===== src/rtl/wordle_key_sender.sv =====
// Automated enter-key sequencer for the wordle game: encodes a 4-letter guess and replays clear/letters/compare/result presses.
// Optional build macro WORDLE_KEY_SENDER_SKIP_CLEAR_EN drops the leading clear press (sequence runs presses 1..6).
module wordle_key_sender #(
  parameter int SETUP_CYC = 2,
  parameter int PRESS_CYC = 4,
  parameter int GAP_CYC   = 4
) (
  input  logic        clk,
  input  logic        reset,
  input  logic        start,
  input  logic [19:0] letters,
  output logic        busy,
  output logic        done,
  output logic        err,
  output logic [9:0]  switch_out,
  output logic        enter_out,
  output logic [2:0]  press_idx
);

  typedef enum logic [2:0] {IDLE, SETUP, PRESS, GAP, FINISH} state_t;

`ifdef WORDLE_KEY_SENDER_SKIP_CLEAR_EN
  localparam logic [2:0] FIRST_PRESS = 3'd1;
`else
  localparam logic [2:0] FIRST_PRESS = 3'd0;
`endif
  localparam logic [2:0] LAST_PRESS = 3'd6;

  localparam logic [7:0] SETUP_LD = 8'(SETUP_CYC - 1);
  localparam logic [7:0] PRESS_LD = 8'(PRESS_CYC - 1);
  localparam logic [7:0] GAP_LD   = 8'(GAP_CYC - 1);

  state_t      state;
  logic [7:0]  cnt;
  logic [19:0] letters_q;
  logic        start_ok;

  // Letter index i maps to a column (i%7, one-hot from bit 9 down) and a row group (i/7) in the low bits.
  function automatic logic [9:0] encode_letter(input logic [4:0] idx);
    logic [4:0] g;
    logic [4:0] p;
    logic [9:0] code;
    g         = idx / 5'd7;
    p         = idx - 5'(g * 5'd7);
    code      = '0;
    code[9:3] = 7'b1000000 >> p;
    case (g)
      5'd1:    code[2:0] = 3'b001;
      5'd2:    code[2:0] = 3'b010;
      5'd3:    code[2:0] = 3'b100;
      default: code[2:0] = 3'b000;
    endcase
    return code;
  endfunction

  function automatic logic [9:0] press_code(input logic [2:0] n, input logic [19:0] lt);
    case (n)
      3'd1:    return encode_letter(lt[19:15]);
      3'd2:    return encode_letter(lt[14:10]);
      3'd3:    return encode_letter(lt[9:5]);
      3'd4:    return encode_letter(lt[4:0]);
      default: return 10'd0;
    endcase
  endfunction

  function automatic logic letters_valid(input logic [19:0] lt);
    return (lt[19:15] <= 5'd25) && (lt[14:10] <= 5'd25) &&
           (lt[9:5]   <= 5'd25) && (lt[4:0]   <= 5'd25);
  endfunction

  assign start_ok = (state == IDLE) && start && letters_valid(letters);

  // Guess storage is pure data: captured once on acceptance, no reset needed.
  always_ff @(posedge clk) begin
    if (start_ok)
      letters_q <= letters;
  end

  always_ff @(posedge clk) begin
    if (reset) begin
      state      <= IDLE;
      cnt        <= 8'd0;
      busy       <= 1'b0;
      done       <= 1'b0;
      err        <= 1'b0;
      switch_out <= 10'd0;
      enter_out  <= 1'b0;
      press_idx  <= 3'd0;
    end else begin
      done <= 1'b0;
      case (state)
        IDLE: begin
          if (start) begin
            if (start_ok) begin
              state      <= SETUP;
              busy       <= 1'b1;
              err        <= 1'b0;
              press_idx  <= FIRST_PRESS;
              switch_out <= press_code(FIRST_PRESS, letters);
              cnt        <= SETUP_LD;
            end else begin
              err  <= 1'b1;
              done <= 1'b1;
            end
          end
        end
        SETUP: begin
          if (cnt == 8'd0) begin
            state     <= PRESS;
            enter_out <= 1'b1;
            cnt       <= PRESS_LD;
          end else begin
            cnt <= cnt - 8'd1;
          end
        end
        PRESS: begin
          if (cnt == 8'd0) begin
            state     <= GAP;
            enter_out <= 1'b0;
            cnt       <= GAP_LD;
          end else begin
            cnt <= cnt - 8'd1;
          end
        end
        GAP: begin
          if (cnt == 8'd0) begin
            if (press_idx == LAST_PRESS) begin
              state      <= FINISH;
              busy       <= 1'b0;
              done       <= 1'b1;
              switch_out <= 10'd0;
              press_idx  <= 3'd0;
            end else begin
              state      <= SETUP;
              press_idx  <= press_idx + 3'd1;
              switch_out <= press_code(press_idx + 3'd1, letters_q);
              cnt        <= SETUP_LD;
            end
          end else begin
            cnt <= cnt - 8'd1;
          end
        end
        FINISH: begin
          state <= IDLE;
        end
        default: begin
          state <= IDLE;
        end
      endcase
    end
  end

endmodule


===== config.mk =====
export PLATFORM = ihp-sg13g2
export DESIGN_NAME = wordle_key_sender
export DESIGN_NICKNAME = d
export VERILOG_FILES = /design/src/rtl/wordle_key_sender.sv
export SDC_FILE = /design/constraint.sdc
export NUM_CORES = 1
export LEC_CHECK = 0
export ABC_AREA = 1
export BUFFER_PORTS_ARGS = -buffer_cell sg13g2_buf_2
export CORE_MARGIN = 20
export CORE_UTILIZATION = 53
export CTS_CLUSTER_DIAMETER = 80
export DETAILED_ROUTE_END_ITERATION = 6
export MAX_ROUTING_LAYER = Metal4
export PLACE_DENSITY = 0.75
export SLEW_MARGIN = 30
export SYNTH_ARGS = -nofsm -noshare
export SYNTH_HDL_FRONTEND = slang
export SYNTH_SLANG_ARGS = --single-unit

===== constraint.sdc =====
create_clock -name clk -period 1.5 [get_ports clk]
set_clock_uncertainty 0.05 [all_clocks]
set_input_delay 0.15 -clock clk [delete_from_list [all_inputs] [get_ports clk]]
set_output_delay 0.15 -clock clk [all_outputs]
set_load 0.1 [all_outputs]

## Word level (Yosys, flattened, before mapping)

Index checks and enable logic that the tools add are counted.

- Add/subtract/negate cells: 6
- $lt $le $gt $ge: 4
- Multiplexer cells: 41
- Equal/unequal tests: 27
- Shifts and indexed selects: 4
- $mul: 4
- Div/mod/pow operators: 4
- Reductions and logical operators: 17

Operator list:

| kind | number |
|---|---|
| $eq A5 B2 Y1 const B | 8 |
| $mux W10 | 4 |
| $mux W8 | 5 |
| $pmux W10 S4 | 1 |
| $pmux W3 S3 | 4 |
| $mux W3 | 10 |
| $shr A7 B5 Y7 const A | 4 |
| $pmux W8 S3 | 1 |
| $div A5 B3 Y5 const B | 4 |
| $eq A5 B1 Y1 const B | 4 |
| $le A5 B5 Y1 const B | 4 |
| $mul A5 B3 Y5 const B | 4 |
| $pmux W10 S2 | 1 |
| $sub A5 B5 Y5 | 4 |
| $eq A3 B2 Y1 const B | 4 |
| $ne A2 B2 Y1 const B | 6 |
| $pmux W3 S4 | 1 |
| $mux W1 | 10 |
| $reduce_and A5 Y1 | 2 |
| $logic_not A8 Y1 | 1 |
| $reduce_and A4 Y1 | 2 |
| $sub A8 B1 Y8 const B | 1 |
| $eq A3 B1 Y1 const B | 2 |
| $eq A3 B3 Y1 const B | 2 |
| other kinds (11) | 18 |

- Logic and storage cells: 116
- Output and inout bits: 17
- Bits in registers: 48

## Longest topological paths before layout

- Word-level depth: 8
- Depth in mapped cells: 19
- Depth with buffers taken out: 19

## Worst setup path after synthesis

No wires, ideal clock.

- Path kind: register -> register
- From: register press_idx[0]
- To: register switch_out[8]
- Setup time: 0.126 ns
- Path slack: -0.183 ns
- Stages on the path, launching flop included: 10
- Buffers on the path: 0
- Data arrival time: 1.507 ns
- Path through: dfrbpq_1 -> inv_1 -> nor3_1 -> nand3_1 -> and2_1 -> nand2_1 -> nand2_1 -> nor3_2 -> nand3_1 -> a21oi_1

- Word-level cells in the longest chain between the ends: 6
- Elaborated cells between the ends (all ways): 10
- Those cells by class: add/sub: 1; eq/ne: 5; mux: 4

Ends and longest elaborated chain:

| element | line | text |
|---|---|---|
| start: declaration | 17 | `output logic [2:0] press_idx` |
| start signal: assignment | 135 | `press_idx <= press_idx + 3'd1;` |
| $add A3 B1 Y3 | 136 | `switch_out <= press_code(press_idx + 3'd1, letters_q);` |
| $eq A3 B3 Y1, or another cell as far along | 57 | `case (n)` |
| $pmux W10 S4 | 57 |  |
| $mux W10 * | 127 | `if (press_idx == LAST_PRESS) begin` |
| $mux W10 * | 126 | `if (cnt == 8'd0) begin` |
| $pmux W10 S2 * | 91 | `case (state)` |
| end signal: assignment | 99 | `switch_out <= press_code(FIRST_PRESS, letters);` |
| end signal: assignment | 136 |  |
| end: declaration | 15 | `output logic [9:0] switch_out,` |

Every way passes the cells marked *; elsewhere a longest branch is shown, timed or not. The select of a mux whose other input is x is not followed.
A chain may end at the register's enable or synchronous reset.

## Worst setup path after layout

- From: register letters_q[7]
- To: register switch_out[7]

- Word-level cells in the longest chain between the ends: 8

Ends and longest elaborated chain:

| element | line | text |
|---|---|---|
| start: declaration | 35 | `logic [19:0] letters_q;` |
| start signal: assignment | 76 | `letters_q <= letters;` |
| $div A5 B3 Y5 | 43 | `g = idx / 5'd7;` |
| $mul A5 B3 Y5 | 44 | `p = idx - 5'(g * 5'd7);` |
| $sub A5 B5 Y5 * | 44 |  |
| $shr A7 B5 Y7 * | 46 | `code[9:3] = 7'b1000000 >> p;` |
| $pmux W10 S4 * | 57 |  |
| $mux W10 * | 127 |  |
| $mux W10 * | 126 |  |
| $pmux W10 S2 * | 91 |  |

Marked as above.

==> out/metrics.cfg <==
[yosys]
syn-instance-count = 453
yosysTopAreaCell = dfrbpq_1
synth_comb_area_leader = simple AND/OR/NAND/NOR gates
avgSynthCellArea_um2 = 12.5
synthDistinctLibCells = 28
synth_mux_area_share_pct = 0.640
synth_area_leaders = dfrbpq_1 (41%), nand2_1 (13%), a21oi_1 (9.1%)
synthSimpleGateAreaFrac_pct = 34.0
synth_compound_area_share_pct = 15.7
yosysTopAreaCellShare_pct = 41.5
synth-xor-area-share_pct = 0.512
syn_area_mm2 = 0.00567
seq_area_frac_synth_pct = 41.5
synth-seq-cells = 48
yosysWarnings = 1

[sta]
drv_fanout = 0
relSlewSlack_pct = 88.4
worst_slack_ns = -0.199
rsz0062_at_grt = yes
setup_violations = 12
slew_violations = 0
hold_violations = 0
worst_pin_slew_ns = 0.290
fmax_ghz = 0.589
whs_ns = 0.0422
finalCritPeriodShare_pct = 113
setup_tns_ns = -1.29
layout_min_cycle_time_ns = 1.70

[placed_design]
portBuffers = 39
dp_hpwl_um = 9780
dp_slack_ns = -0.243
place_congestion = 0.604

[layout]
seqCellArea_mm2 = 0.00238
mostFrequentLayoutCells = buf_1 (168), nand2_1 (76), inv_1 (54)
num-fill-cells = 481
area_growth_pct = 41.7
drive_above_1_share_pct = 20.9
final_core_util_pct = 79.2
multi_input_area_mm2 = 0.00304
diodes = 0
final_common_cell = buf_1
nNetsFinal = 740

[route]
routedWlPerCell_um = 17.5
routedLengthmetal2_um = 7120
drc_errors = 0
route.metal3.wl_um = 4840
drt_pass1_iterations = 4
vias = 3711
wl_um = 12700
wl_metal4_um = 709
ant_nets = 0
first_iter_violations = 208
vias_per_cell = 5.14

[min_path]
hold_class = in2reg
min_path_cells = 3
min_to = letters_q[15]
hold_path_startpoint = letters[15]

[run]
drv_cap = 0

[floorplan]
rows = 26
die-area_mm2 = 0.0206
well_tap_count = 0
io_pins = 40
die_h_um = 143
core_area_mm2 = 0.0101
initial_core_util_pct = 55.9
die_x_um = 143

[pwr]
power_switching_mw = 2.83
p_comb_share_pct = 57.2
internal-power_mw = 4.27
swShare_pct = 39.9
power_frac_seq_pct = 34.7
vdd_drop_max_mv = 16.4
p_clk_share_pct = 8.1
power_density_mw_per_mm2 = 884
p_leak_nw = 172
p_total_mw = 7.10

[worst_setup_path]
cp_slowest_cell = dfrbpq_2
timing.rr.end = switch_out[7]
endpoint_kind = flop
crit_chain = nand2_2 > xnor2_1 > nand2_2 > nand2_2 > nand2_2 > nand2_2 > nor2_2 > buf_1 > o21ai_1 > nand3_1 > nand2_1 > nor2_2 > nor2_2 > buf_1 > nand3_1 > a21oi_1
path_buf_inv = 2
worstPathMaxFanout = 4
cp_slowest_stage_delay_ns = 0.21
reg2reg_from = letters_q[7]
cp.depth = 16
worstPathArrival_ns = 1.75
crit_top_cell = nand2_2
crit_start = letters_q[7]
crit_family = simple AND/OR/NAND/NOR gates
cp_data_required_time_ns = 1.55
r2r_cells = 16
critPathKind = reg2reg
rrSetupSlack_ns = -0.20
crit_path_start_kind = flop

[grt]
grt_start_max_net_pins = 9
grt_first_pass_wirelength_um = 20600
grt_util_all_layers_pct = 12.1
antenna_found_initial = 0
gr-total-overflow = 0
grt_pass1_vias = 3608

[clock_tree]
cts_tree = built
clock_sinks = 48
cts_root_buffer = buf_4
clockBufferDepth = 2
clk_pin_slew_worst_paths_ns = 0.06
cts_buffers = 9
clock_latency_ns = 0.24
ctsHtreeMaxLevel = 3
holdBufCountCts = 0

[run_status]
violations = negative setup slack
outcome = complete, but fails checks

[layer usage]
layer / vias up / share of wire (%) / track usage (%)
Metal1: 1994 / - / -
Metal2: 1601 / 56 / 23.9
Metal3: 116 / 38 / 12.2
Metal4: 0 / 5.6 / 0.138
Metal5: - / 0 / -
[state kept, by name, indices dropped and copies added (netlist names)]
name	cells
cnt	8
letters_q	20
done	1
enter_out	1
state	3
switch_out	10
press_idx	3
busy	1
err	1
[logic make-up after synthesis]
group	after synthesis
AO/OA/AOI/OAI	97
XOR/XNOR	2
buffers and inverters	73
flip-flops	48
multiplexers	2
other	1
AND/OR/NAND/NOR	230
[per-stage QoR]
| step | instance area, um2 | std cells |
|---|---|---|
| after floorplan | 6030 | 500 |
| after global placement | 7360 | 671 |
| after detailed placement | 7360 | 671 |
| after CTS | 7780 | 706 |
| after global routing | 8030 | 722 |
| final | 8030 | 722 |
[layout make-up]
| cell class | instances | share of cell area [%] |
|---|---|---|
| clock buffers | 16 | 2.26 |
| inverters | 65 | 4.70 |
| multi-input cells | 331 | 37.9 |
| flip-flops and latches | 48 | 29.6 |
| tie cells | 48 | 4.34 |
| repair buffers | 214 | 21.2 |
[repair_timing]
action	4_1_cts	5_1_grt
setup buffers	19	17
setup endpoints to repair	16	28
resized for setup	28	31
pin swaps	27	30
cloned	0	0
endpoints found under the hold margin	0	0
[worst max-delay path by stage]
stage	to	slack (ns)
floorplan	switch_out[7]	-0.03
global placement	switch_out[4]	-0.13
detailed placement	switch_out[7]	-0.24
CTS	switch_out[7]	-0.16
global route	switch_out[4]	-0.39
finish	switch_out[7]	-0.20
[tightest hold or removal path, stage by stage]
cell and delay [ns]:
buf_2 0.06, nor2_1 0.06, a21oi_1 0.04
[power by group through the flow]
| stage | registers [mW] | clock network, mW | logic [mW] |
|---|---|---|---|
| floorplan | 2.59 | 0 | 1.98 |
| global placement | 2.44 | 0 | 3.29 |
| detailed placement | 2.46 | 0 | 3.42 |
| CTS | 2.45 | 0.594 | 3.72 |
| global route | 2.49 | 0.640 | 4.52 |
| finish | 2.46 | 0.576 | 4.06 |
[Yosys cell counts]
library cell   n
a21oi_1       57
a21oi_2        1
a22oi_1        3
and2_1         2
and3_1         1
buf_1          7
buf_2          1
dfrbpq_1      48
inv_1         59
inv_2          5
inv_4          1
mux2_1         2
nand2_1       99
nand2_2       12
nand2b_1       5
nand3_1       34
nand3b_1       1
nand4_1        1
nor2_1        36
nor2_2         7
nor2b_1        7
nor2b_2        1
nor3_1        17
nor3_2         5
o21ai_1       36
or2_1          2
tiehi          1
xnor2_1        2
Note: power is estimated with default switching activity, not from simulation.
